## src/rtl/cube_pkg.sv

```systemverilog
// -----------------------------------------------------------------------------
// cube_pkg
// Shared constants and types for the 8x8x8 cube frame buffer.
//   CUBE_DIM    : cube edge length (layers, latches, bits per latch byte)
//   ADDR_W      : byte address width, {layer[2:0], latch[2:0]}
//   FRAME_BYTES : bytes per frame
//   DATA_W      : byte width
//   fb_state_t  : frame buffer sequencing states
// -----------------------------------------------------------------------------
package cube_pkg;

  localparam int unsigned CUBE_DIM    = 8;
  localparam int unsigned ADDR_W      = 6;
  localparam int unsigned FRAME_BYTES = 64;
  localparam int unsigned DATA_W      = 8;

  typedef logic [5:0] cube_addr_t;
  typedef logic [7:0] cube_byte_t;

  typedef enum logic [1:0] {
    IDLE  = 2'd0,
    START = 2'd1,
    RUN   = 2'd2
  } fb_state_t;

endpackage

```

## src/rtl/cube_fb_bank.sv

```systemverilog
// -----------------------------------------------------------------------------
// cube_fb_bank
// One 64x8 frame bank: synchronous write port, combinational read port.
// Contents are deliberately not reset.
// Ports:
//   clk      : system clock
//   we_i     : write enable
//   waddr_i  : write byte address
//   wdata_i  : write byte value
//   raddr_i  : read byte address
//   rdata_o  : byte at raddr_i (zero latency)
// -----------------------------------------------------------------------------
module cube_fb_bank
  import cube_pkg::*;
(
  input  logic              clk,
  input  logic              we_i,
  input  logic [ADDR_W-1:0] waddr_i,
  input  logic [DATA_W-1:0] wdata_i,
  input  logic [ADDR_W-1:0] raddr_i,
  output logic [DATA_W-1:0] rdata_o
);

  logic [DATA_W-1:0] mem_q [FRAME_BYTES];

  // Byte write into the register file.
  always_ff @(posedge clk) begin
    if (we_i) begin
      mem_q[waddr_i] <= wdata_i;
    end
  end

  assign rdata_o = mem_q[raddr_i];

endmodule

```

## src/rtl/cube_frame_buffer.sv

```systemverilog
// -----------------------------------------------------------------------------
// cube_frame_buffer
// Double-buffered 64-byte frame store feeding the single-frame scan stage.
// The host fills the back bank; banks swap only on a scan boundary once the
// front frame has been scanned at least MIN_REPEATS times. The scan stage's
// stop input is tied low at the top level, so scanning never stops in RUN.
// Optional build macro: CUBE_FB_HOLD_EN adds the 'hold' input, which
// suppresses swaps while high (scan counting continues).
// Ports:
//   clk, rst        : clock, asynchronous active-high reset
//   hold            : (CUBE_FB_HOLD_EN only) suppress swaps while high
//   wr_valid/ready  : host write handshake into the back bank
//   wr_addr/data    : byte address {layer, latch} and value
//   wr_last         : final write of a frame, commits the back bank
//   rd_addr/rd_data : scan-stage read of the front bank (00 while IDLE)
//   frame_done      : scan-complete level; each rising edge is one scan
//   scan_start      : one-cycle pulse that starts the scan stage
//   frame_swapped   : one-cycle pulse when the banks swap
//   front_bank      : index of the bank being displayed
// -----------------------------------------------------------------------------
module cube_frame_buffer
  import cube_pkg::*;
#(
  parameter int unsigned MIN_REPEATS = 4,
  parameter int unsigned CNT_W       = 8
) (
  input  logic              clk,
  input  logic              rst,
`ifdef CUBE_FB_HOLD_EN
  input  logic              hold,
`endif
  input  logic              wr_valid,
  output logic              wr_ready,
  input  logic [ADDR_W-1:0] wr_addr,
  input  logic [DATA_W-1:0] wr_data,
  input  logic              wr_last,
  input  logic [ADDR_W-1:0] rd_addr,
  output logic [DATA_W-1:0] rd_data,
  input  logic              frame_done,
  output logic              scan_start,
  output logic              frame_swapped,
  output logic              front_bank
);

  // Compared one bit wider so scan_cnt+1 cannot wrap at saturation.
  localparam logic [CNT_W:0]   MIN_REP_C = (CNT_W + 1)'(MIN_REPEATS);
  localparam logic [CNT_W-1:0] CNT_MAX_C = {CNT_W{1'b1}};

  fb_state_t        state_q, state_d;
  logic             front_q, front_d;
  logic             pending_q, pending_d;
  logic             wr_ready_q, wr_ready_d;
  logic [CNT_W-1:0] scan_cnt_q, scan_cnt_d;
  logic             scan_start_q, scan_start_d;
  logic             swapped_q, swapped_d;
  logic             fd_prev_q;

  logic             hold_s;
  logic             fd_rise_s;
  logic             wr_acc_s;
  logic             commit_s;
  logic [CNT_W:0]   cnt_inc_s;
  logic             swap_ok_s;
  logic [DATA_W-1:0] rdata0_s, rdata1_s;

`ifdef CUBE_FB_HOLD_EN
  assign hold_s = hold;
`else
  assign hold_s = 1'b0;
`endif

  assign fd_rise_s = frame_done & ~fd_prev_q;
  assign wr_acc_s  = wr_valid & wr_ready_q;
  assign commit_s  = wr_acc_s & wr_last;
  assign cnt_inc_s = {1'b0, scan_cnt_q} + {{CNT_W{1'b0}}, 1'b1};
  // pending_q is the pre-edge value, so a commit landing on the same rise
  // cannot swap on that rise.
  assign swap_ok_s = fd_rise_s & pending_q & (cnt_inc_s >= MIN_REP_C) & ~hold_s;

  // Bank 0 is written while bank 1 is displayed and vice versa.
  cube_fb_bank u_bank0 (
    .clk     (clk),
    .we_i    (wr_acc_s & front_q),
    .waddr_i (wr_addr),
    .wdata_i (wr_data),
    .raddr_i (rd_addr),
    .rdata_o (rdata0_s)
  );

  cube_fb_bank u_bank1 (
    .clk     (clk),
    .we_i    (wr_acc_s & ~front_q),
    .waddr_i (wr_addr),
    .wdata_i (wr_data),
    .raddr_i (rd_addr),
    .rdata_o (rdata1_s)
  );

  // Next-state logic: commit tracking, sequencing, scan counting and swap.
  always_comb begin
    state_d      = state_q;
    front_d      = front_q;
    pending_d    = pending_q;
    wr_ready_d   = wr_ready_q;
    scan_cnt_d   = scan_cnt_q;
    scan_start_d = 1'b0;
    swapped_d    = 1'b0;

    if (commit_s) begin
      pending_d  = 1'b1;
      wr_ready_d = 1'b0;
    end else begin
      pending_d  = pending_q;
    end

    case (state_q)
      IDLE: begin
        if (commit_s) begin
          state_d      = START;
          front_d      = ~front_q;
          swapped_d    = 1'b1;
          scan_start_d = 1'b1;
        end else begin
          state_d      = IDLE;
        end
      end
      START: begin
        state_d    = RUN;
        pending_d  = 1'b0;
        wr_ready_d = 1'b1;
      end
      RUN: begin
        if (swap_ok_s) begin
          front_d    = ~front_q;
          scan_cnt_d = {CNT_W{1'b0}};
          pending_d  = 1'b0;
          swapped_d  = 1'b1;
          wr_ready_d = 1'b1;
        end else if (fd_rise_s && (scan_cnt_q != CNT_MAX_C)) begin
          scan_cnt_d = cnt_inc_s[CNT_W-1:0];
        end else begin
          scan_cnt_d = scan_cnt_q;
        end
      end
      default: begin
        state_d = IDLE;
      end
    endcase
  end

  // State and output registers.
  always_ff @(posedge clk or posedge rst) begin
    if (rst) begin
      state_q      <= IDLE;
      front_q      <= 1'b0;
      pending_q    <= 1'b0;
      wr_ready_q   <= 1'b1;
      scan_cnt_q   <= {CNT_W{1'b0}};
      scan_start_q <= 1'b0;
      swapped_q    <= 1'b0;
      fd_prev_q    <= 1'b0;
    end else begin
      state_q      <= state_d;
      front_q      <= front_d;
      pending_q    <= pending_d;
      wr_ready_q   <= wr_ready_d;
      scan_cnt_q   <= scan_cnt_d;
      scan_start_q <= scan_start_d;
      swapped_q    <= swapped_d;
      fd_prev_q    <= frame_done;
    end
  end

  assign wr_ready      = wr_ready_q;
  assign front_bank    = front_q;
  assign scan_start    = scan_start_q;
  assign frame_swapped = swapped_q;
  assign rd_data       = (state_q == IDLE) ? {DATA_W{1'b0}}
                       : (front_q ? rdata1_s : rdata0_s);

endmodule

```

## config.mk

```make
export PLATFORM = ihp-sg13g2
export DESIGN_NAME = cube_frame_buffer
export DESIGN_NICKNAME = d
export VERILOG_FILES = /design/src/rtl/cube_pkg.sv /design/src/rtl/cube_fb_bank.sv /design/src/rtl/cube_frame_buffer.sv
export SDC_FILE = /design/constraint.sdc
export NUM_CORES = 1
export LEC_CHECK = 0
export ABC_AREA = 1
export BUFFER_PORTS_ARGS = -buffer_cell sg13g2_buf_1
export CORE_MARGIN = 20
export CORE_UTILIZATION = 63
export DETAILED_ROUTE_END_ITERATION = 10
export GPL_TIMING_DRIVEN = 0
export PLACE_DENSITY_LB_ADDON = 0.12
export SLEW_MARGIN = 40
export SYNTH_ARGS = -nofsm -noshare
export SYNTH_HDL_FRONTEND = slang
export SYNTH_HIERARCHICAL = 1
export SYNTH_SLANG_ARGS = --single-unit
```

## constraint.sdc

```tcl
create_clock -name clk -period 1.8 [get_ports clk]
set_input_delay 0.18 -clock clk [delete_from_list [all_inputs] [get_ports clk]]
set_output_delay 0.18 -clock clk [all_outputs]
set_load 0.02 [all_outputs]
```

## ihp-sg13g2_excerpts/config.mk

```make
# Excerpt of ihp-sg13g2/config.mk
# A value set with ?= is a default, which the design's own settings replace.
export DONT_USE_CELLS += \
sg13g2_lgcp_1 \
sg13g2_sighold \
sg13g2_slgcp_1 \
sg13g2_dfrbp_2
export CORE_MARGIN ?= 17.5
export PLACE_DENSITY ?= 0.65
export MIN_ROUTING_LAYER    ?= Metal2
export MAX_ROUTING_LAYER    ?= Metal5
```

## ihp-sg13g2_excerpts/tech.lef

```lef
# Excerpt of ihp-sg13g2/lef/sg13g2_tech.lef
LAYER Metal1
  TYPE ROUTING ;
  DIRECTION HORIZONTAL ;
  PITCH 0.42 ;
  WIDTH 0.16 ;
END Metal1
LAYER Metal2
  TYPE ROUTING ;
  DIRECTION VERTICAL ;
  PITCH 0.48 ;
  WIDTH 0.20 ;
END Metal2
LAYER Metal3
  TYPE ROUTING ;
  DIRECTION HORIZONTAL ;
  PITCH 0.42 ;
  WIDTH 0.20 ;
END Metal3
LAYER Metal4
  TYPE ROUTING ;
  DIRECTION VERTICAL ;
  PITCH 0.48 ;
  WIDTH 0.20 ;
END Metal4
LAYER Metal5
  TYPE ROUTING ;
  DIRECTION HORIZONTAL ;
  PITCH 0.42 ;
  WIDTH 0.20 ;
END Metal5
# Excerpt of ihp-sg13g2/lef/sg13g2_stdcell.lef
SITE CoreSite
  CLASS CORE ;
  SIZE 0.48 BY 3.78 ;
END CoreSite
```

## ihp-sg13g2_excerpts/setRC.tcl

```tcl
# Excerpt of ihp-sg13g2/setRC.tcl
# kohm/um and pF/um, for estimates until the routed wires are extracted.
set_layer_rc -layer Metal2 -resistance 2.53519E-03 -capacitance 1.69121E-04
set_layer_rc -layer Metal3 -resistance 1.54329E-03 -capacitance 1.82832E-04
set_layer_rc -layer Metal4 -resistance 6.31424E-04 -capacitance 1.66454E-04
set_layer_rc -layer Metal5 -resistance 6.84051E-04 -capacitance 8.57431E-05
set_wire_rc -signal -resistance 2.07259E-03 -capacitance 1.73072E-04
set_wire_rc -clock -resistance 2.48603E-03 -capacitance 1.44812E-04
```

## ihp-sg13g2_excerpts/cells.lib

```liberty
/* Excerpt of the cell library that the flow read, with its values unchanged. It holds, for a
   selection of cell families, the type with the most instances after synthesis. Some cells of the
   worst setup path after layout are included. Delay tables are given for some arcs of that path,
   cut to the rows and columns near its slews and loads. Of an arc's conditions, only those that set
   its delay on the path are kept. Further tables are examples, with their first few index points
   only. Everything else is left out. */
/* ihp-sg13g2/lib/sg13g2_stdcell_typ_1p20V_25C.lib */
library (sg13g2_stdcell_typ_1p20V_25C) {
  delay_model : table_lookup;
  capacitive_load_unit (1,pf);
  leakage_power_unit : "1pW";
  time_unit : "1ns";
  voltage_unit : "1V";
  input_threshold_pct_fall : 50;
  input_threshold_pct_rise : 50;
  nom_temperature : 25;
  nom_voltage : 1.2;
  output_threshold_pct_fall : 50;
  output_threshold_pct_rise : 50;
  slew_lower_threshold_pct_fall : 20;
  slew_lower_threshold_pct_rise : 20;
  slew_upper_threshold_pct_fall : 80;
  slew_upper_threshold_pct_rise : 80;
  operating_conditions (sg13g2_stdcell_typ_1p20V_25C) {
    process : 1;
    temperature : 25;
    voltage : 1.2;
  }
  power_lut_template (POWER_7x7ds1) {
    variable_1 : input_transition_time;
    variable_2 : total_output_net_capacitance;
  }
  lu_table_template (TIMING_DELAY_7x7ds1) {
    variable_1 : input_net_transition;
    variable_2 : total_output_net_capacitance;
  }
  power_lut_template (passive_POWER_7x1ds1) {
    variable_1 : input_transition_time;
  }
  cell (sg13g2_a21oi_2) {
    area : 14.5152;
    pin (Y) {
      direction : "output";
      function : "!((A1*A2)+B1)";
      timing () {
        related_pin : "B1";
        timing_sense : negative_unate;
        timing_type : combinational;
        when : "(A1 * !A2)";
        cell_fall (TIMING_DELAY_7x7ds1) {
          index_1 ("0.174, 0.3294");
          index_2 ("0.001, 0.0468, 0.078");
          values ( \
            "0.0497939, 0.154382, 0.198627", \
            "0.0622819, 0.205823, 0.262563" \
          );
        }
      }
    }
    pin (A1) {
      direction : "input";
      capacitance : 0.00581304;
    }
    pin (A2) {
      direction : "input";
      capacitance : 0.00608028;
    }
    pin (B1) {
      direction : "input";
      capacitance : 0.00564011;
    }
  }
  cell (sg13g2_buf_16) {
    area : 45.36;
    pin (X) {
      direction : "output";
      function : "A";
      timing () {
        related_pin : "A";
        timing_sense : positive_unate;
        timing_type : combinational;
        cell_rise (TIMING_DELAY_7x7ds1) {
          index_1 ("0.0186, 0.0966");
          index_2 ("0.001, 0.3744");
          values ( \
            "0.0559696, 0.129942", \
            "0.09361, 0.168776" \
          );
        }
        cell_fall (TIMING_DELAY_7x7ds1) {
          index_1 ("0.0186, 0.0966, 0.174");
          index_2 ("0.001, 0.3744");
          values ( \
            "0.0631229, 0.12956", \
            "0.100157, 0.167888", \
            "0.124746, 0.194519" \
          );
        }
      }
    }
    pin (A) {
      direction : "input";
      capacitance : 0.0170499;
    }
  }
  cell (sg13g2_buf_4) {
    area : 14.5152;
    cell_leakage_power : 337.354;
    pin (X) {
      direction : "output";
      function : "A";
    }
    pin (A) {
      direction : "input";
      capacitance : 0.00370215;
    }
  }
  cell (sg13g2_dfrbpq_1) {
    area : 48.9888;
    cell_leakage_power : 510.516;
    pin (Q) {
      direction : "output";
      function : "IQ";
    }
    pin (CLK) {
      direction : "input";
      capacitance : 0.00276968;
      internal_power () {
        rise_power (passive_POWER_7x1ds1) {
          index_1 ("0.0186, 0.0966");
          values ( \
            "0.0110468, 0.0106605" \
          );
        }
      }
    }
    pin (D) {
      direction : "input";
      capacitance : 0.00141962;
    }
    pin (RESET_B) {
      direction : "input";
      capacitance : 0.00508666;
    }
    ff (IQ,IQN) {
      clear : "RESET_B'";
      clocked_on : "CLK";
      next_state : "D";
    }
  }
  cell (sg13g2_inv_16) {
    area : 34.4736;
    pin (Y) {
      direction : "output";
      function : "!(A)";
      timing () {
        related_pin : "A";
        timing_sense : negative_unate;
        timing_type : combinational;
        cell_fall (TIMING_DELAY_7x7ds1) {
          index_1 ("0.0186, 0.0966, 0.174");
          index_2 ("0.001, 0.3744");
          values ( \
            "0.0189125, 0.0758374", \
            "0.0346355, 0.121172", \
            "0.0426883, 0.155225" \
          );
        }
      }
    }
    pin (A) {
      direction : "input";
      capacitance : 0.0435406;
    }
  }
  cell (sg13g2_nand2_1) {
    area : 7.2576;
    cell_leakage_power : 81.2456;
    pin (Y) {
      direction : "output";
      function : "!(A*B)";
      internal_power () {
        related_pin : "B";
        rise_power (POWER_7x7ds1) {
          index_1 ("0.0186, 0.0966");
          index_2 ("0.001, 0.0234");
          values ( \
            "0.00191815, 0.00206323", \
            "0.00176814, 0.00192937" \
          );
        }
      }
    }
    pin (A) {
      direction : "input";
      capacitance : 0.00288593;
    }
    pin (B) {
      direction : "input";
      capacitance : 0.00297812;
    }
  }
  cell (sg13g2_nand2_2) {
    area : 10.8864;
    pin (Y) {
      direction : "output";
      function : "!(A*B)";
      timing () {
        related_pin : "A";
        timing_sense : negative_unate;
        timing_type : combinational;
        cell_fall (TIMING_DELAY_7x7ds1) {
          index_1 ("0.0186, 0.0966, 0.174");
          index_2 ("0.001, 0.0468, 0.078");
          values ( \
            "0.027759, 0.128487, 0.194985", \
            "0.0486642, 0.169885, 0.237191", \
            "0.0604594, 0.205843, 0.277278" \
          );
        }
      }
    }
    pin (A) {
      direction : "input";
      capacitance : 0.00559162;
    }
    pin (B) {
      direction : "input";
      capacitance : 0.00571313;
    }
  }
  cell (sg13g2_nand3_1) {
    area : 9.072;
    pin (Y) {
      direction : "output";
      function : "!(A*B*C)";
      timing () {
        related_pin : "C";
        timing_sense : negative_unate;
        timing_type : combinational;
        cell_rise (TIMING_DELAY_7x7ds1) {
          index_1 ("0.0966, 0.174, 0.3294");
          index_2 ("0.001, 0.0234");
          values ( \
            "0.0617536, 0.139592", \
            "0.0792797, 0.175198", \
            "0.102656, 0.231595" \
          );
        }
      }
    }
    pin (A) {
      direction : "input";
      capacitance : 0.00287977;
    }
    pin (B) {
      direction : "input";
      capacitance : 0.00300949;
    }
    pin (C) {
      direction : "input";
      capacitance : 0.00297917;
    }
  }
  cell (sg13g2_o21ai_1) {
    area : 9.072;
    cell_leakage_power : 126.64;
    pin (Y) {
      direction : "output";
      function : "!((A1+A2)*B1)";
      timing () {
        related_pin : "A2";
        timing_sense : negative_unate;
        timing_type : combinational;
        cell_rise (TIMING_DELAY_7x7ds1) {
          index_1 ("0.0186, 0.0966");
          index_2 ("0.0234, 0.039, 0.0648");
          values ( \
            "0.216364, 0.323736, 0.501108", \
            "0.251992, 0.359716, 0.537206" \
          );
        }
      }
    }
    pin (A1) {
      direction : "input";
      capacitance : 0.00337155;
    }
    pin (A2) {
      direction : "input";
      capacitance : 0.0033406;
    }
    pin (B1) {
      direction : "input";
      capacitance : 0.00320963;
    }
  }
}
```

# == Word level (Yosys, flattened, before mapping) ==
# Memory sizes are Yosys's and may differ from the RTL's.
# Cells that the tools add are included.
# W data, S select, Z words.
# totals
latchBits,0
regBits,16
output_inout_bits,12
mem_count,2
romBits,0
mem_bits_rw,1024
wordCells,55
input_bits,25
# memory_table
memory,words,word_bits,read_ports,rd_ports_with_merged_regs,wr,line_no,rtl
u_bank0.mem_q,64,8,1,0,1,cube_fb_bank.sv:24,logic [DATA_W-1:0] mem_q [FRAME_BYTES];
u_bank1.mem_q,64,8,1,0,1,cube_fb_bank.sv:24,
# classes
order_cmp,1
div,0
n_bitwise,9
addsub,1
mul,0
mux,23
n_eq_ne,5
n_reduce_logical,6
shift,0
# ops
operator,count
$mux W8,4
$mux W1,14
$add A8 B1 Y9 const B,1
$ge A9 B3 Y1 const B,1
$ne A8 B8 Y1 const B,1
$pmux W1 S2,4
$and A1 B1 Y1,7
$pmux W2 S3,1
$ne A2 B2 Y1 const B,2
$reduce_bool A2 Y1,2
$reduce_and A3 Y1,1
$eq A2 B1 Y1 const B,1
$eq A2 B2 Y1 const B,1
$logic_not A2 Y1,1
$not A1 Y1,2
$reduce_and A2 Y1,1
$logic_and A1 B1 Y1,1

# == Longest topological paths before layout ==
# logic_depth
word_depth,6
ltp_mapped,15
mapped_depth_nobuf,12

# == Cells and area by module ==
# The synthesis kept the hierarchy.
# modules_own_cells
mod,cells_each,n_inst,area_each_um2,seq_area_each_um2
cube_fb_bank,3095,2,49418.8,25082.3
cube_frame_buffer,126,1,1658.4,783.8

# == Worst setup path before layout ==
# Ideal clock, no wire load.
# synth_timing
kind,register to register
from,register front_q (netlist: front_bank)
to,memory u_bank1.mem_q[19][0]
required_time_ns,1.672
arrival_time_ns,1.309
synth_period_minus_slack_ns,1.437
path_buffers,5
stages_incl_launch_ff,11
setup_time_ns,0.128
slack_ns,0.363
path_cell_list,dfrbpq_1 -> buf_1 -> buf_1 -> nor3_1 -> nand2_2 -> nor3_1 -> buf_4 -> nand2_1 -> buf_4 -> buf_4 -> o21ai_1
# synth_via
elab_chain_cells,4
# synth_rtl
item,line_no,rtl
start: declaration,cube_frame_buffer.sv:50,"logic front_q, front_d;"
start signal: assignment,cube_frame_buffer.sv:164,front_q <= front_d;
$not A1 Y1,cube_frame_buffer.sv:92,".we_i (wr_acc_s & ~front_q),"
$and A1 B1 Y1,cube_frame_buffer.sv:92,
$mux W1,cube_fb_bank.sv:28,if (we_i) begin
$mux W1 (implied by the code),cube_fb_bank.sv:29,mem_q[waddr_i] <= wdata_i;
end: declaration,cube_fb_bank.sv:24,
# No other way between the ends.

# == Worst setup path after layout ==
# layout_timing
from,input rd_addr[2]
to,output rd_data[6]
# layout_via
elab_chain_cells,3
word_cells_on_any_way,4
classes_between,2 x mux; 2 x memory
# layout_rtl
item,line_no,rtl
start: declaration,cube_frame_buffer.sv:37,"input logic [ADDR_W-1:0] rd_addr,"
$mem_v2 Z64 W8,-,
via rdata0_s[6],cube_frame_buffer.sv:64,"logic [DATA_W-1:0] rdata0_s, rdata1_s;"
$mux W8,cube_frame_buffer.sv:179,: (front_q ? rdata1_s : rdata0_s);
$mux W8,cube_frame_buffer.sv:178,assign rd_data = (state_q == IDLE) ? {DATA_W{1'b0}}
end: declaration,cube_frame_buffer.sv:38,"output logic [DATA_W-1:0] rd_data,"
# The timed path passes the listed nets, and every way through them passes these cells.

# == Use of the excerpt's cells after synthesis ==
# synth_cells_by_type
lib_cell,count,area_um2
nand2_1,1766,12816.9
o21ai_1,1110,10069.9
dfrbpq_1,1040,50948.4
nand3_1,705,6395.8
nand2_2,279,3037.3
buf_4,248,3599.8
buf_16,32,1451.5
a21oi_2,2,29.0
types not in the excerpt (18),1134,12147.4
total,6316,100496.0

# == Worst setup path after layout, arc by arc ==
# Extracted parasitics: loads include the wires, and delays are computed at the effective capacitance, not at the whole load.
# layout_launch
kind,input to output
port_arrival_ns,0.1800
# layout_path_arcs
lib_cell,arc,edge_in_out,input_wire_delay_ns,input_transition_ns,fanout,output_load_pF,arc_delay_ns,t_out_ns
buf_16,A to X,rise to rise,0.0047,0.0094,7,0.1448,0.0778,0.2625
inv_16,A to Y,rise to fall,0.0014,0.0479,7,0.0778,0.0381,0.3020
buf_16,A to X,fall to fall,0.0008,0.0264,3,0.0528,0.0756,0.3785
buf_16,A to X,fall to fall,0.0013,0.0256,8,0.1793,0.0910,0.4708
buf_16,A to X,fall to fall,0.0132,0.0565,2,0.0307,0.0864,0.5704
buf_16,A to X,fall to fall,0.0006,0.0228,7,0.0736,0.0775,0.6485
buf_8,A to X,fall to fall,0.0011,0.0289,1,0.0065,0.0699,0.7195
nand2_2,A to Y,fall to rise,0.0001,0.0185,1,0.0037,0.0244,0.7439
nand3_1,A to Y,rise to fall,0.0000,0.0265,1,0.0095,0.0987,0.8427
nand3_1,C to Y,fall to rise,0.0001,0.0997,1,0.0124,0.1023,0.9451
nand2_2,A to Y,rise to fall,0.0003,0.0794,1,0.0286,0.1139,1.0593
nand2_2,B to Y,fall to rise,0.0011,0.1024,1,0.0045,0.0563,1.1168
nand3_1,A to Y,rise to fall,0.0000,0.0386,1,0.0360,0.2641,1.3809
nand3_1,B to Y,fall to rise,0.0016,0.3143,1,0.0074,0.1274,1.5099
nand2_2,A to Y,rise to fall,0.0001,0.0974,1,0.0068,0.0641,1.5740
o21ai_1,A2 to Y,fall to rise,0.0001,0.0455,1,0.0236,0.2300,1.8041
a21oi_2,B1 to Y,rise to fall,0.0008,0.2584,1,0.0365,0.1528,1.9577
buf_8,A to X,fall to fall,0.0018,0.1610,1,0.0257,0.1298,2.0893
# layout_capture
arrival_time_ns,2.0898
required_time_ns,1.6200
slack_ns,-0.4698

==> results.json <==
{
  "post_dp_cell_area_mm2": 0.111,
  "worstPathRequired_ns": 1.62,
  "initial_core_util": 0.641,
  "clk_pin_slew_ns": 0.02,
  "endpoint_kind": "output pin",
  "root_buffer": "buf_16",
  "viasPerCell": 6.58,
  "drt-total-wl_um": 329000,
  "slowest_delay_ns": 0.26,
  "grt_use_total": 0.212,
  "postSynthCellCount": 6316,
  "crit_end": "rd_data[6]",
  "port-buffer-count": 25,
  "reg2reg_depth": 13,
  "synth-simple-area-share": 0.257,
  "drv_cap": 0,
  "status": "complete, but fails checks",
  "min_path_type": "primary input to flip-flop",
  "crit_path_start": "rd_addr[2]",
  "final_area_mm2": 0.123,
  "hold_viol": 0,
  "insertion_delay_ns": 0.42,
  "firstDrtPassIters": 6,
  "grt_max_degree": 17,
  "core-area_mm2": 0.157,
  "path_class": "primary input to output pin",
  "period_share": 1.26,
  "synth_comb_area_leader": "simple AND/OR/NAND/NOR gates",
  "h-tree-depth": 5,
  "slew_headroom": 0.794,
  "place.gp.congestion": 0.605,
  "globalRoute.totalOverflow": 0,
  "synthToLayoutAreaGrowth_pct": 22.0,
  "final-setup-viol-count": 8,
  "clockBufferDepth": 4,
  "max_freq_mhz": 441,
  "worst_pin_slew_ns": 0.516,
  "fin_ws_ns": -0.470,
  "synth_seq_area_share": 0.507,
  "fill_cells": 6352,
  "utilization": 0.782,
  "route.detailed.drc": 0,
  "worst-path-max-fanout": 8,
  "rrSetupSlack_ns": 0.03,
  "start_kind": "primary input",
  "synth_mux_area_frac": 0,
  "crit_chain": "buf_16 -> inv_16 -> buf_16 -> buf_16 -> buf_16 -> buf_16 -> buf_8 -> nand2_2 -> nand3_1 -> nand3_1 -> nand2_2 -> nand2_2 -> nand3_1 -> nand3_1 -> nand2_2 -> o21ai_1 -> a21oi_2 -> buf_8",
  "detail-route-antenna-nets": 0,
  "multi_input_area_mm2": 0.0375,
  "fin_crit_ns": 2.27,
  "cts_tree": "built",
  "syn-cell-area_mm2": 0.100,
  "violations": "fanout limit, setup timing",
  "final_common_cell": "nand2_1",
  "via_count": 52800,
  "rows": 104,
  "antenna_found_initial": 0,
  "cts.sinks": 1040,
  "hpwl_um": 254000,
  "r2r_end": "u_bank0/mem_q[33][5]",
  "nWellTaps": 0,
  "area.sequential_mm2": 0.0510,
  "die_width_um": 439,
  "grt_pass1_wl_um": 444000,
  "power.leakage_nw": 3090,
  "skew_ns": 0.0117,
  "drive_above_1_share": 0.167,
  "drv_slew": 0,
  "cp_slowest_cell": "nand3_1",
  "rsz0062_at_grt": "true",
  "ys_seq_elements": 1040,
  "fin_nets": 8056,
  "peakVddDrop_uv": 23300,
  "io_pins": 37,
  "avgSynthCellArea_um2": 15.9,
  "yosysUniqueCellTypes": 26,
  "yosys_warnings": 5,
  "drt-initial-drc-count": 5851,
  "fanout_violations": 1,
  "r2r-start": "front_bank",
  "grt_pass1_vias": 49300,
  "die_y_um": 439,
  "synth_xor_area_frac": 0.000289,
  "wl_per_cell_um": 41.0,
  "worstPathArrival_ns": 2.09,
  "antennaDiodeCount": 0,
  "mostFrequentLayoutCells": "1754 x nand2_1, 1110 x o21ai_1, 1034 x dfrbpq_1, 1024 x tiehi, 705 x nand3_1",
  "path_common_cell": "buf_16",
  "cts_made_buffers": 179,
  "synth-compound-area-share": 0.113,
  "die_area_mm2": 0.193,
  "powerDensity_mw_per_mm2": 527
}
-- what timing repair did --
item	in CTS	in global routing
hold buffers	4	0
endpoints found under the hold margin	6	0
pin swaps	58	67
setup buffers	12	14
setup endpoints to repair	968	798
gates resized for setup	403	139
cloned	0	0
-- worst min-delay path by stage --
stage | from | slack (ns) | endpoint | depth (start not counted)
after global placement | u_bank1/mem_q[34][5] | 0.27 | u_bank1/mem_q[34][5] | 2
after CTS | wr_data[3] | 0.15 | u_bank0/mem_q[30][3] | 4
final | wr_data[3] | 0.21 | u_bank0/mem_q[30][3] | 4
after detailed placement | u_bank1/mem_q[3][7] | 0.28 | u_bank1/mem_q[3][7] | 2
after floorplan | frame_done | 0.21 | fd_prev_q | 0
after global routing | wr_data[0] | 0.18 | u_bank1/mem_q[29][0] | 4
-- registers in the layout (all words and copies together), names as in the netlist --
| signal | flops |
|---|---|
| fd_prev_q | 1 |
| wr_ready | 1 |
| pending_q | 1 |
| scan_cnt_q | 8 |
| u_bank0/mem_q | 512 |
| scan_start | 1 |
| front_bank | 1 |
| frame_swapped | 1 |
| state_q | 2 |
| u_bank1/mem_q | 512 |
-- cells in the mapped netlist (all sizes together) --
master,n,area share
xnor2,2,0.00029
nand3b,42,0.0053
o21ai,1110,0.10
inv,260,0.015
nand2b,191,0.019
dfrbpq,1040,0.51
nor2,80,0.0058
nand2,2045,0.16
buf,637,0.11
nor2b,17,0.0015
nand3,705,0.064
a21oi,141,0.013
nand4,1,0.00011
tiehi,2,0.00014
nor3,43,0.0040
-- power breakdown --
group          switching, W  internal (W)  total, W
Combinational       0.00439       0.00250   0.00689
Clock               0.00749        0.0146    0.0221
Sequential         0.000961        0.0347    0.0357
-- kinds of logic after synthesis --
| group | after synthesis |
|---|---|
| compound gates | 1251 |
| simple gates | 3124 |
| other cells | 2 |
| flops | 1040 |
| xor+xnor | 2 |
| buf+inv | 897 |
-- layer usage --
| layer | vias up | GRT usage | wire length [um] |
|---|---|---|---|
| Metal1 | 23800 | - | - |
| Metal4 | 711 | 0.0333 | 36800 |
| Metal2 | 24100 | 0.415 | 122000 |
| Metal5 | - | 0.0273 | 16000 |
| Metal3 | 4204 | 0.374 | 154000 |
-- stage by stage --
step / worst slack, ns / total power, W / hold WS (ns) / std cells / TNS (ns)
global placement: -0.473 / 0.0412 / 0.274 / 7363 / -196.77
CTS: -0.356 / 0.0639 / 0.154 / 8018 / -2.52
finish: -0.470 / 0.0647 / 0.208 / 8031 / -3.12
detailed placement: -1.50 / 0.0419 / 0.278 / 7822 / -207.71
global route: -0.423 / 0.0657 / 0.176 / 8031 / -3.74
floorplan: 0.363 / 0.0393 / 0.212 / 7338 / 0
-- cell type report --
| class | count | share of cell area |
|---|---|---|
| Buffer | 635 | 0.0905 |
| Clock buffer | 181 | 0.0670 |
| Multi-Input combinational cell | 4377 | 0.306 |
| Sequential cell | 1040 | 0.416 |
| Tie cell | 1024 | 0.0606 |
| Inverter | 260 | 0.0123 |
| Timing Repair Buffer | 514 | 0.0484 |
-- worst max-delay path, delay by kind of cell --
kind	cells	cell delay [ns]
buf+inv	8	0.66
compound gates	2	0.38
simple gates	8	0.84
No activity file was read; power rests on OpenSTA's default activity.
